<file path="config.mk">
export PLATFORM = asap7
export DESIGN_NAME = if_id_queue
export DESIGN_NICKNAME = d
export VERILOG_FILES = /design/src/rtl/if_id_pkg.sv /design/src/rtl/if_id_fifo_mem.sv /design/src/rtl/if_id_queue.sv
export SDC_FILE = /design/constraint.sdc
export NUM_CORES = 1
export LEC_CHECK = 0
export BUFFER_PORTS_ARGS = -buffer_cell BUFx3_ASAP7_75t_R
export CAP_MARGIN = 30
export CORE_UTILIZATION = 35
export CORNER = TC
export DETAILED_ROUTE_END_ITERATION = 10
export SLEW_MARGIN = 20
export SYNTH_ARGS = -nofsm -noshare
export SYNTH_HDL_FRONTEND = slang
export SYNTH_SLANG_ARGS = --single-unit
</file>
<file path="constraint.sdc">
# times in ps, capacitances in fF
create_clock -name clk -period 560 [get_ports clk]
set_input_delay 56 -clock clk [delete_from_list [all_inputs] [get_ports clk]]
set_output_delay 56 -clock clk [all_outputs]
set_load 2 [all_outputs]
</file>
<file path="src/rtl/if_id_pkg.sv">
// Shared constants and entry layout for the fetch-to-decode instruction queue.
package if_id_pkg;

   localparam logic [31:0] IF_ID_NOP = 32'h0000_0013;

   localparam logic [6:0] OPC_JAL    = 7'b1101111;
   localparam logic [6:0] OPC_JALR   = 7'b1100111;
   localparam logic [6:0] OPC_BRANCH = 7'b1100011;

   localparam int unsigned DEF_XLEN = 32;

   typedef struct packed {
      logic [DEF_XLEN-1:0] pc;
      logic [DEF_XLEN-1:0] inst;
      logic                is_ctrl;
   } if_id_entry_t;

   function automatic logic is_ctrl_op(input logic [6:0] opcode);
      return (opcode == OPC_JAL) || (opcode == OPC_JALR) || (opcode == OPC_BRANCH);
   endfunction

endpackage

</file>
<file path="src/rtl/if_id_fifo_mem.sv">
// DEPTH-entry register array for queued instructions: one write port, one
// combinational read port.
module if_id_fifo_mem #(
   parameter int unsigned DEPTH  = 2,
   parameter int unsigned ADDR_W = 1,
   parameter type         entry_t = if_id_pkg::if_id_entry_t
) (
   input  logic              clk,
   input  logic              we,
   input  logic [ADDR_W-1:0] waddr,
   input  entry_t            wdata,
   input  logic [ADDR_W-1:0] raddr,
   output entry_t            rdata
);

   entry_t mem_q [DEPTH];

   // NOTE: storage is deliberately not reset; count in the parent decides what is valid.
   always_ff @(posedge clk) begin
      if (we) begin
         mem_q[waddr] <= wdata;
      end
   end

   assign rdata = mem_q[raddr];

endmodule

</file>
<file path="src/rtl/if_id_queue.sv">
// Fetch-to-decode queue: issues PC requests to a 1-cycle instruction memory and
// buffers {pc, inst} in a DEPTH-entry FIFO. Define IF_ID_PREDECODE_EN to store a control-flow flag per entry.
module if_id_queue
   import if_id_pkg::*;
#(
   parameter int unsigned     XLEN     = 32,
   parameter int unsigned     DEPTH    = 2,
   parameter logic [XLEN-1:0] NOP_INST = XLEN'(IF_ID_NOP)
) (
   input  logic            clk,
   input  logic            rst_n,
   input  logic            req_valid,
   input  logic [XLEN-1:0] req_pc,
   output logic            req_ready,
   output logic [XLEN-3:0] mem_addr,
   input  logic [XLEN-1:0] mem_rdata,
   input  logic            flush,
   output logic            id_valid,
   input  logic            id_ready,
   output logic [XLEN-1:0] id_pc,
   output logic [XLEN-1:0] id_inst,
   output logic            id_is_ctrl
);

   localparam int unsigned     PTR_W     = (DEPTH > 1) ? $clog2(DEPTH) : 1;
   localparam int unsigned     CNT_W     = $clog2(DEPTH + 1);
   localparam logic [PTR_W-1:0] LAST_PTR = PTR_W'(DEPTH - 1);
   localparam logic [CNT_W:0]   DEPTH_OCC = (CNT_W + 1)'(DEPTH);

`ifdef IF_ID_PREDECODE_EN
   typedef struct packed {
      logic [XLEN-1:0] pc;
      logic [XLEN-1:0] inst;
      logic            is_ctrl;
   } entry_t;
`else
   typedef struct packed {
      logic [XLEN-1:0] pc;
      logic [XLEN-1:0] inst;
   } entry_t;
`endif

   logic [PTR_W-1:0] wr_ptr_q, wr_ptr_d;
   logic [PTR_W-1:0] rd_ptr_q, rd_ptr_d;
   logic [CNT_W-1:0] count_q, count_d;
   logic             inflight_q, inflight_d;
   logic [XLEN-1:0]  inflight_pc_q, inflight_pc_d;

   logic             req_fire;
   logic             pop;
   logic             push;
   logic [CNT_W:0]   occupancy;
   entry_t           wr_entry;
   entry_t           rd_entry;
   logic [1:0]       unused_pc_lsb;

   function automatic logic [PTR_W-1:0] ptr_next(input logic [PTR_W-1:0] ptr);
      return (ptr == LAST_PTR) ? '0 : ptr + 1'b1;
   endfunction

   assign mem_addr      = req_pc[XLEN-1:2];
   assign unused_pc_lsb = req_pc[1:0];

   assign id_valid  = (count_q != '0);
   assign pop       = id_valid & id_ready;
   assign push      = inflight_q & ~flush;
   // The in-flight response already owns a slot, so occupancy counts it.
   assign occupancy = {1'b0, count_q} + {{CNT_W{1'b0}}, inflight_q};
   assign req_ready = rst_n & ~flush & ((occupancy < DEPTH_OCC) | pop);
   assign req_fire  = req_valid & req_ready;

   // NOTE: every signal gets a default first so no path through the block infers a latch.
   always_comb begin
      wr_ptr_d      = wr_ptr_q;
      rd_ptr_d      = rd_ptr_q;
      count_d       = count_q;
      inflight_d    = req_fire;
      inflight_pc_d = req_fire ? req_pc : inflight_pc_q;

      if (flush) begin
         wr_ptr_d = '0;
         rd_ptr_d = '0;
         count_d  = '0;
      end else begin
         if (push) wr_ptr_d = ptr_next(wr_ptr_q);
         if (pop)  rd_ptr_d = ptr_next(rd_ptr_q);
         case ({push, pop})
            2'b10:   count_d = count_q + CNT_W'(1);
            2'b01:   count_d = count_q - CNT_W'(1);
            default: count_d = count_q;
         endcase
      end
   end

   // NOTE: state registers use non-blocking assignments so all flops update together.
   always_ff @(posedge clk) begin
      if (!rst_n) begin
         wr_ptr_q      <= '0;
         rd_ptr_q      <= '0;
         count_q       <= '0;
         inflight_q    <= 1'b0;
         inflight_pc_q <= '0;
      end else begin
         wr_ptr_q      <= wr_ptr_d;
         rd_ptr_q      <= rd_ptr_d;
         count_q       <= count_d;
         inflight_q    <= inflight_d;
         inflight_pc_q <= inflight_pc_d;
      end
   end

   always_comb begin
      wr_entry      = '0;
      wr_entry.pc   = inflight_pc_q;
      wr_entry.inst = mem_rdata;
`ifdef IF_ID_PREDECODE_EN
      wr_entry.is_ctrl = is_ctrl_op(mem_rdata[6:0]);
`endif
   end

   if_id_fifo_mem #(
      .DEPTH   (DEPTH),
      .ADDR_W  (PTR_W),
      .entry_t (entry_t)
   ) u_fifo_mem (
      .clk   (clk),
      .we    (push),
      .waddr (wr_ptr_q),
      .wdata (wr_entry),
      .raddr (rd_ptr_q),
      .rdata (rd_entry)
   );

   assign id_pc   = id_valid ? rd_entry.pc   : '0;
   assign id_inst = id_valid ? rd_entry.inst : NOP_INST;
`ifdef IF_ID_PREDECODE_EN
   assign id_is_ctrl = id_valid & rd_entry.is_ctrl;
`else
   assign id_is_ctrl = 1'b0;
`endif

   a_no_overflow: assert property (@(posedge clk) disable iff (!rst_n)
      !(push && (count_q == CNT_W'(DEPTH))));

endmodule

</file>
Yosys cells after proc, flatten, opt, wreduce, memory -nomap -nowiden. Memory sizes are Yosys's and may differ from the RTL's. A register that Yosys moved wholly into a read port is not among the register bits. Index checks and enable logic that the tools add are counted.

Register bits: 37. Bits in latches: 0. Bits in writable memories: 128. Bits in read-only memories: 0. Input port bits: 69. Output and inout port bits: 97. Memories: 1.

Add/sub/neg operators: 5. Multiply operators: 0. Divide/modulo/power cells: 0. Order comparisons: 1. Equal/unequal tests: 2. Shift operators: 0. Muxes and demuxes: 9. Bitwise logic cells: 8. Reductions and logical operators: 3.

Memories: u_fifo_mem.mem_q (depth 2, width 64, rd ports 1, clocked after Yosys merged registers in 1, wr ports 1, RTL line if_id_fifo_mem.sv:16) `entry_t mem_q [DEPTH];`.

Operators by type and width (count): 2-to-1 mux 32 bit (2); 2-to-1 mux 1 bit (6); bitwise AND 1 bit (5); one-hot mux 2 bit (2 select lines) (1); nonzero test 2 bit (2); adder 2 x 1 -> 3 bit (1); < comparator 3 x 2 -> 1 bit, second input constant (1); adder 1 bit, second input constant (2); adder 2 x 1 -> 2 bit, second input constant (1); equality test 2 x 1 -> 1 bit, second input constant (1); equality test 2 bit, second input constant (1); inverter 1 bit (2); OR reduction 2 bit (1); subtractor 2 x 1 -> 2 bit, second input constant (1); bitwise OR 1 bit (1).

Longest topological paths before layout. Gate-level depths: netlist of the first run.

Depth in word-level cells: 5. Depth in mapped cells: 8.

Modules after synthesis. Synthesis of the first run repeated with hierarchy kept, for this count alone.

Cell total of the unflattened synthesis: 906. Area total of the unflattened synthesis: 112.747 um^2.

By module, submodules not included: if_id_fifo_mem (times used 1, cells each 627, area an instance 81.502 um^2, sequential area each 37.325 um^2); if_id_queue (times used 1, cells each 279, area an instance 31.245 um^2, sequential area each 10.789 um^2).

Worst setup path after synthesis of the first run. No wires, ideal clock.

Kind: register -> output. From: reg count_q[0]. To: out id_inst[2]. Arrival: 198.0 ps. Slack: 306.0 ps. Stages on the path, launching flop included: 5. Buffers on the path: 2. Path through: DFFHQNx1 -> NAND2x1 -> BUFx2 -> BUFx2 -> OA211x2.

Cells in the longest elaborated chain, start to end: 2.

Ends and longest elaborated chain: from (decl) (RTL line if_id_queue.sv:45) `logic [CNT_W-1:0] count_q, count_d;`; from (signal assigned) (RTL line if_id_queue.sv:106) `count_q <= count_d;`; nonzero test 2 bit (RTL line if_id_queue.sv:64) `assign id_valid = (count_q != '0);`; net id_valid (RTL line if_id_queue.sv:18) `output logic id_valid,`; 2-to-1 mux 32 bit (RTL line if_id_queue.sv:135) `assign id_inst = id_valid ? rd_entry.inst : NOP_INST;`; to (decl) (RTL line if_id_queue.sv:21) `output logic [XLEN-1:0] id_inst,`.

The timed path passes the listed nets, and every way through them passes these cells.

==> results of run 1 <==
## kinds of logic after synthesis
family / Yosys count
DFF: 166
AOI/OAI and AO/OA: 231
other: 1
and+or+nand+nor: 244
xor gates and xnor gates: 2
buffers and inverters: 163
## registers in the layout (all words and copies together) (netlist names), named ones only
register and flops:
count_q 2, inflight_q 1, u_fifo_mem.mem_q 128, rd_ptr_q 1, wr_ptr_q 1, inflight_pc_q 32
## synth_stat cells (all sizes together)
cell | instances | share of area, %
OA21 | 37 | 3.6
DFFHQN | 166 | 46
OR5 | 1 | 0.11
AND4 | 1 | 0.097
NOR2 | 36 | 3.0
AO21 | 68 | 5.7
INV | 69 | 2.9
AOI21 | 33 | 3.7
XNOR2 | 1 | 0.15
AND2 | 66 | 5.5
NOR3 | 1 | 0.15
NAND2 | 131 | 11
TIELO | 1 | 0.042
OR2 | 1 | 0.083
AND3 | 4 | 0.33
OR3 | 3 | 0.25
BUF | 94 | 7.1
XOR2 | 1 | 0.15
OA211 | 93 | 10
## layout make-up
class	instances	area [sq um]	share of cell area, %
Sequential cell	166	48.4	37.7
Multi-Input combinational cell	477	46.2	36.0
Timing Repair Buffer	241	20.2	15.8
Clock buffer	22	4.96	3.86
Tap cell	126	3.67	2.86
Inverter	69	3.03	2.36
Clock inverter	10	1.78	1.39
Tie cell	1	0.0437	0.0341
## worst reg2reg max path, delay by kind of cell (launching register included)
kind | cells | stage delay, ps
buffers and inverters | 1 | 60
and+or+nand+nor | 3 | 144
AOI/OAI and AO/OA | 1 | 32
DFF | 1 | 80
## path summary, 6_finish.rpt
path                                  end                    start  cells after the start  slack (ps)
hold / removal    u_fifo_mem.mem_q[0][29]            mem_rdata[29]                      3           5
hold reg to reg   u_fifo_mem.mem_q[0][63]  u_fifo_mem.mem_q[0][63]                      1          54
setup reg to reg        inflight_pc_q[26]               inflight_q                      5         229
setup / recovery                id_pc[27]                     flop                      3         137
## metal layers
layer  GRT usage, %  routed length (microns)
M3             12.3                      913
M5             2.10                       82
M6                0                        0
M7                0                        0
M4             2.87                      182
M2             16.2                      894
## power breakdown
group / internal, mW / switching [mW]
clock: 0.200 / 0.154
sequential: 0.424 / 0.0334
combinational: 0.0835 / 0.0513
## timing repair
action,4_1_cts,5_1_grt
endpoints found under the setup margin,0,0
hold endpoints to repair,84,15
hold buffers,52,15
==> impl_metrics.csv, run 1 <==
group,metric,value,unit
sta,worst_slew_pin_slew,228,ps
setup_path,cp_max_fo,54,
routing,drt.antenna.violating_nets,0,
power,leakagePower,129,nW
global_route,grt.total_usage,6.80,%
final_layout,final_area,128,sq um
setup_path,path_common_cell,"BUFx3",
cts,cts.sink_count,166,
setup_path,crit_family,"flip-flops",
power,ir_drop,2420,uV
floorplanning,die_area,374,sq um
sta,slew_viol_final,0,
logic_synthesis,syn_nets,876,
setup_path,crit_type,"reg -> out",
placed_design,hpwlAfterDp,1.35,mm
cts,cts.repair.resized,0,
flow_run,drv_cap,0,
final_layout,layout-drive-gt1-share,48.1,%
sta,fin_skew,6.02,ps
placed_design,portBuffers,164,
setup_path,path_buf_inv,2,
routing,drcViolationCount,0,
placed_design,gp_congestion,0.514,
placed_design,place_ws,233,ps
logic_synthesis,syn-cell-area,105,sq um
placed_design,post_dp_cell_area,117,sq um
global_route,grt_max_degree,67,
logic_synthesis,synth_seq_cells,166,
sta,post-route-period-util,75.5,%
hold_path,hp-class,"in -> reg",
floorplanning,num_io_pins,166,
floorplanning,dieHeight,19.3,microns
sta,timing.final.ws_setup,137,ps
status,status,"finished clean",
final_layout,fill_cells,1452,
logic_synthesis,ys_seq_area_share,46.0,%
logic_synthesis,ys_warn_count,1,
routing,drt-initial-drc-count,158,
global_route,grt-ovfl-total,0,
cts,ctsHtreeMaxLevel,4,
routing,drt_pass1_iterations,3,
global_route,grt_pass1_vias,6466,
logic_synthesis,synth_cell_types,24,
cts,ctsLongestPathBuffers,2,
sta,maxSlewHeadroom,28.8,%
setup_path,cpPeakStageDelay,86,ps
sta,finalSetupTns,0,ps
setup_path,critPathCaptureType,"primary output",
sta,fmax,2360,MHz
cts,postCtsSetupRepairBufs,0,
placed_design,dp.cells,1013,
cts,cts_made_buffers,17,
sta,rsz0062_at_grt,"no",
setup_path,crit_chain,"BUFx3 > OA211x2 > BUFx3",
cts,insertion_delay,86,ps
setup_path,cp_data_required_time,504,ps
logic_synthesis,synth_comb_area_leader,"compound AO/OA/AOI/OAI gates",
setup_path,worstPathArrival,367,ps
cts,cts_tree,"built",
logic_synthesis,yosys.area_share.simple,20.4,%
routing,wl,2.07,mm
floorplanning,initial_core_util,35.8,%
sta,period_needed,423,ps
final_layout,final_common_cell,"BUFx3",
logic_synthesis,synth_compound_area_share,23.2,%
final_layout,layout_common_cells,"BUFx3 (172), DFFHQNx1 (165), NAND2x1 (131)",
routing,wl_per_cell,1.86,microns
sta,hold-worst-slack,5.26,ps
setup_path,start_kind,"flop",
final_layout,antenna_cells,0,
floorplanning,fp-row-count,63,
power,powerDensity,7370,mW/mm^2
final_layout,final_nets,1042,
final_layout,fin_util,43.7,%
sta,hold_violations,0,
logic_synthesis,yosys.area_share.adder,0,%
logic_synthesis,syn_avg_cell_area,0.130,sq um
final_layout,finalNonFillerCells,1112,
cts,cts-root-buf,"BUFx4",
sta,setup_viol,0,
power,total_power,946,uW
cts,clkTransAtPathRegs,19,ps
logic_synthesis,netlist_instances,807,
final_layout,area_delta_synth_final,22.0,%
routing,vias,7093,
global_route,grt_pass1_wl,3.21,mm
setup_path,cp_slowest_cell,"DFFHQNx3",
logic_synthesis,synth_xor_area_share,0.305,%
floorplanning,core_region_area,294,sq um
routing,vias_per_cell,6.38,
floorplanning,die_w,19.3,microns
No activity file was read; power rests on OpenSTA's default activity.
==> inputs of run 2 (changes only) <==
clock period = 358 ps   (was 560 ps; I/O delays follow)
==> run 2 against run 1 <==
Against the previous run: register-to-register slack lost 170 ps; critical path depth increased by 2; non-clock buffer count grew 87; cell area grew 5.2%; sequential share of layout area fell by 1.9 points; flip-flop and latch count is the same; power rose by 59%; combinational power is 67% higher; setup slack worse by 120 ps; largest cell class unchanged; largest power group unchanged; critical endpoint is now id_inst[1]; clock-buffer cell count is 1 higher.
==> impl_metrics.csv, run 2 (same netlist as run 1, synthesis figures left out) <==
group,metric,value,unit
sta,worst_slew_pin_slew,139,ps
power,ir_drop,3690,uV
cts,cts.sink_count,166,
placed_design,gp_congestion,0.520,
routing,drt_pass1_iterations,6,
setup_path,path_buf_inv,2,
floorplanning,num_io_pins,166,
status,status,"finished clean",
routing,drt-initial-drc-count,156,
floorplanning,die_w,19.3,microns
global_route,grt_pass1_vias,6999,
setup_path,crit_family,"flip-flops",
final_layout,layout_common_cells,"BUFx3 (179), DFFHQNx1 (164), BUFx2 (140)",
global_route,grt-ovfl-total,0,
flow_run,drv_cap,0,
floorplanning,fp-row-count,63,
routing,wl_m4,191,microns
placed_design,post_dp_cell_area,118,sq um
routing,vias,7441,
sta,timing.final.ws_setup,16.3,ps
sta,fmax,2930,MHz
final_layout,final_nets,1129,
power,leakagePower,138,nW
final_layout,final_area,135,sq um
routing,wl,2.13,mm
sta,post-route-period-util,95.4,%
routing,m2_length,903,microns
sta,maxSlewHeadroom,56.4,%
cts,ctsLongestPathBuffers,2,
setup_path,start_kind,"flop",
final_layout,final_common_cell,"BUFx3",
setup_path,cpPeakStageDelay,81,ps
final_layout,largest_register_ffs,128,
routing,drt.antenna.violating_nets,0,
sta,period_needed,342,ps
sta,setup_viol,0,
global_route,grt_max_degree,68,
floorplanning,die_area,374,sq um
routing,vias_per_cell,6.21,
final_layout,multi_input_area,46.2,sq um
hold_path,hp-class,"in -> reg",
setup_path,worstPathArrival,306,ps
cts,cts_made_buffers,17,
cts,cts_tree,"built",
sta,finalSetupTns,0,ps
sta,hold-worst-slack,4.70,ps
cts,insertion_delay,86,ps
final_layout,antenna_cells,0,
floorplanning,core_region_area,294,sq um
final_layout,reg_top3,"u_fifo_mem.mem_q (128), inflight_pc_q (32), count_q (2)",
setup_path,critPathCaptureType,"primary output",
floorplanning,initial_core_util,35.8,%
final_layout,register_area,48.4,sq um
setup_path,crit_type,"reg -> out",
final_layout,area_delta_synth_final,28.4,%
sta,fin_skew,6.35,ps
cts,clkTransAtPathRegs,18,ps
setup_path,crit_chain,"BUFx6f > AND2x2 > AO21x1 > NAND2x1 > BUFx3",
final_layout,fill_cells,1493,
setup_path,cp_data_required_time,322,ps
routing,route.m3.wl,964,microns
sta,hold_violations,0,
global_route,grt.total_usage,7.03,%
cts,ctsHtreeMaxLevel,4,
routing,top_layer,"M5",
setup_path,cp_max_fo,35,
cts,cts-root-buf,"BUFx4",
placed_design,hpwlAfterDp,1.38,mm
routing,drcViolationCount,0,
final_layout,layout-drive-gt1-share,52.3,%
final_layout,regMostFlops,"u_fifo_mem.mem_q",
floorplanning,dieHeight,19.3,microns
sta,rsz0062_at_grt,"no",
placed_design,place_ws,53.4,ps
sta,slew_viol_final,0,
setup_path,cp_slowest_cell,"DFFHQNx3",
global_route,grt_pass1_wl,3.38,mm
routing,wl_per_cell,1.78,microns
power,powerDensity,11100,mW/mm^2
placed_design,portBuffers,164,
run 2: cell types whose count changed in the layout (fill, tap and decap cells not counted), sizes merged:
cell	delta
BUF	+88
CKINVDC	-2
run 2: tightest hold or removal path, stage by stage:
cell and delay, ps:
BUFx2 15, BUFx3 16, BUFx2 18, AO21x1 20
run 2: worst paths after layout:
check / depth (start not counted) / endpoint / slack (ps) / from
setup / recovery: 5 / id_inst[1] / 16 / flop
hold / removal: 4 / u_fifo_mem.mem_q[0][30] / 5 / mem_rdata[30]
setup reg to reg: 5 / inflight_pc_q[26] / 56 / count_q[0]
hold reg to reg: 1 / u_fifo_mem.mem_q[0][41] / 54 / u_fifo_mem.mem_q[0][41]
run 2: report_power, final:
group	internal [mW]	switching, mW
combinational	0.142	0.0842
clock	0.337	0.226
sequential	0.664	0.0516
total	1.14	0.362
run 2: final cells by class:
| type | count | area share, % |
|---|---|---|
| inverters | 69 | 2.25 |
| clock inverters | 8 | 0.766 |
| multi-input cells | 477 | 34.2 |
| flip-flops and latches | 166 | 35.9 |
| well taps | 126 | 2.72 |
| clock buffers | 23 | 4.03 |
| tie cells | 1 | 0.0324 |
| repair buffers | 328 | 20.1 |
run 2: stage by stage:
stage               instances  power, mW  utilization, %
CTS                      1189       1.51            45.7
floorplan                 807      0.893               -
detailed placement       1023      0.934            40.1
global route             1198       1.54            46.0
global placement         1023      0.933            40.1
finish                   1198       1.50            46.0
run 2: metal layers:
| layer | GRT usage [%] | vias up |
|---|---|---|
| M1 | - | 3109 |
| M7 | 0 | - |
| M6 | 0 | 0 |
| M5 | 1.93 | 0 |
| M4 | 2.80 | 93 |
| M2 | 16.4 | 3904 |
| M3 | 13.3 | 335 |
run 2: timing repair:
item | 4_1_cts | 5_1_grt
setup buffers | 4 | 0
hold buffers | 131 | 9
gates resized for setup | 0 | 3
hold endpoints to repair | 99 | 13
endpoints found under the setup margin | 15 | 34
==> inputs of run 3 (changes only) <==
CTS_BUF_LIST = BUFx2_ASAP7_75t_R BUFx4_ASAP7_75t_R BUFx8_ASAP7_75t_R   (was not set)
==> run 3 against run 2 <==
Against the previous run: fmax grew 1.5%; clock-buffer cell count shrank 5; critical path depth down 1; flip-flop and latch count unchanged; core utilization fell by 0.89 points; final cell count is 0.75% lower; setup slack better by 4.9 ps; clock power fell by 28%; combinational power barely moved; sequential share of layout area grew 0.71 points; first-iteration DRC count rose by 3.2%.
==> impl_metrics.csv, run 3 (same netlist as run 1, synthesis figures left out) <==
group,metric,value,unit
status,status,"finished clean",
placed_design,portBuffers,164,
final_layout,final_nets,1120,
setup_path,path_buf_inv,2,
cts,cts_tree,"built",
final_layout,largest_register_ffs,128,
power,ir_drop,3040,uV
final_layout,final_common_cell,"BUFx3",
cts,cts.sink_count,166,
cts,ctsHtreeMaxLevel,4,
floorplanning,die_w,19.3,microns
floorplanning,dieHeight,19.3,microns
sta,fin_skew,5.33,ps
setup_path,critPathCaptureType,"primary output",
power,total_power,1.34,mW
sta,slew_viol_final,0,
setup_path,cp_data_required_time,322,ps
hold_path,hp-class,"in -> reg",
sta,setup_viol,0,
floorplanning,core_region_area,294,sq um
sta,rsz0062_at_grt,"no",
cts,cts-root-buf,"BUFx4",
routing,drt_pass1_iterations,6,
cts,clkTransAtPathRegs,20,ps
floorplanning,fp-row-count,63,
floorplanning,die_area,374,sq um
sta,hold-worst-slack,8.97,ps
setup_path,crit_family,"flip-flops",
setup_path,worstPathArrival,301,ps
setup_path,r2r_cells,5,
sta,hold_violations,0,
global_route,grt_pass1_wl,3.34,mm
placed_design,gp_congestion,0.520,
setup_path,start_kind,"flop",
final_layout,layout_common_cells,"BUFx3 (179), DFFHQNx1 (164), NAND2x1 (131), BUFx2 (131), OA211x2 (93)",
setup_path,path_depth,4,
final_layout,regMostFlops,"u_fifo_mem.mem_q",
cts,insertion_delay,80,ps
setup_path,crit_type,"reg -> out",
sta,post-route-period-util,94.1,%
setup_path,cp_slowest_cell,"DFFHQNx1",
global_route,grt.total_usage,7.00,%
placed_design,hpwlAfterDp,1.38,mm
power,leakagePower,134,nW
floorplanning,initial_core_util,35.8,%
global_route,grt_max_degree,68,
final_layout,antenna_cells,0,
cts,cts_made_buffers,17,
setup_path,rrSetupSlack,56,ps
sta,finalSetupTns,0,ps
hold_path,hold_depth,4,
routing,vias,7438,
routing,wl_per_cell,1.80,microns
final_layout,layout-drive-gt1-share,51.9,%
routing,wl,2.15,mm
final_layout,final_area,132,sq um
routing,drt.antenna.violating_nets,0,
floorplanning,num_io_pins,166,
power,powerDensity,10100,mW/mm^2
setup_path,cpPeakStageDelay,72,ps
routing,drt-initial-drc-count,161,
placed_design,post_dp_cell_area,118,sq um
final_layout,fin_util,45.1,%
sta,fmax,2970,MHz
routing,vias_per_cell,6.26,
setup_path,cp_max_fo,39,
routing,drcViolationCount,0,
final_layout,fill_cells,1489,
final_layout,area_delta_synth_final,25.9,%
flow_run,drv_cap,0,
global_route,grt_pass1_vias,6864,
sta,period_needed,337,ps
cts,ctsLongestPathBuffers,2,
final_layout,reg_top3,"u_fifo_mem.mem_q (128), inflight_pc_q (32), count_q (2)",
setup_path,crit_chain,"NAND2x1 > BUFx4f > OA211x2 > BUFx3",
global_route,grt-ovfl-total,0,
sta,worst_slew_pin_slew,138,ps
sta,maxSlewHeadroom,56.9,%
-- run 3: cell type report --
class / count / area [sq um] / share of cell area (%)
well taps: 126 / 3.67 / 2.77
clock buffers: 18 / 3.08 / 2.32
inverters: 69 / 3.03 / 2.29
multi-input cells: 477 / 46.2 / 34.9
clock inverters: 13 / 1.44 / 1.09
tie cells: 1 / 0.0437 / 0.0330
repair buffers: 319 / 26.6 / 20.0
flip-flops and latches: 166 / 48.4 / 36.6
-- run 3: repair_timing --
action                                  in CTS  in global routing
setup buffers                                4                  0
endpoints found under the hold margin       99                 24
resized for setup                            0                  3
hold buffers                               107                 24
endpoints found under the setup margin       2                 29
-- run 3: metrics by stage --
step / setup WS, ps / instances
4_1_cts: 6.82 / 1165
2_1_floorplan: 112 / 807
6_report: 21.3 / 1189
5_1_grt: 6.92 / 1189
3_5_place_dp: 53.4 / 1023
3_3_place_gp: 54.0 / 1023
-- run 3: worst min-delay path, stage by stage --
cell	delay [ps]
BUFx2	15
BUFx3	16
BUFx2	18
AO21x1	20
-- run 3: power breakdown --
| group | leakage [nW] | total, mW | switching, mW | internal [mW] |
|---|---|---|---|---|
| logic | 90.6 | 0.224 | 0.0840 | 0.140 |
| clock network | 5.66 | 0.404 | 0.220 | 0.184 |
| registers | 37.5 | 0.713 | 0.0516 | 0.662 |
-- run 3: layer usage --
metal / vias to the layer above / global-route usage [%] / share of wire (%) / routed length, microns
M1: 3091 / - / - / -
M6: 0 / 0 / 0 / 0
M7: - / 0 / 0 / 0
M5: 0 / 1.94 / 3.6 / 77
M2: 3921 / 16.5 / 43 / 913
M4: 92 / 2.83 / 9.0 / 193
M3: 334 / 13.1 / 45 / 961
-- run 3: path summary, 6_finish.rpt --
path / from / end
setup / recovery: count_q[0] / id_inst[9]
hold / removal: mem_rdata[24] / u_fifo_mem.mem_q[0][24]
setup reg to reg: count_q[0] / inflight_pc_q[27]
hold reg to reg: u_fifo_mem.mem_q[0][41] / u_fifo_mem.mem_q[0][41]
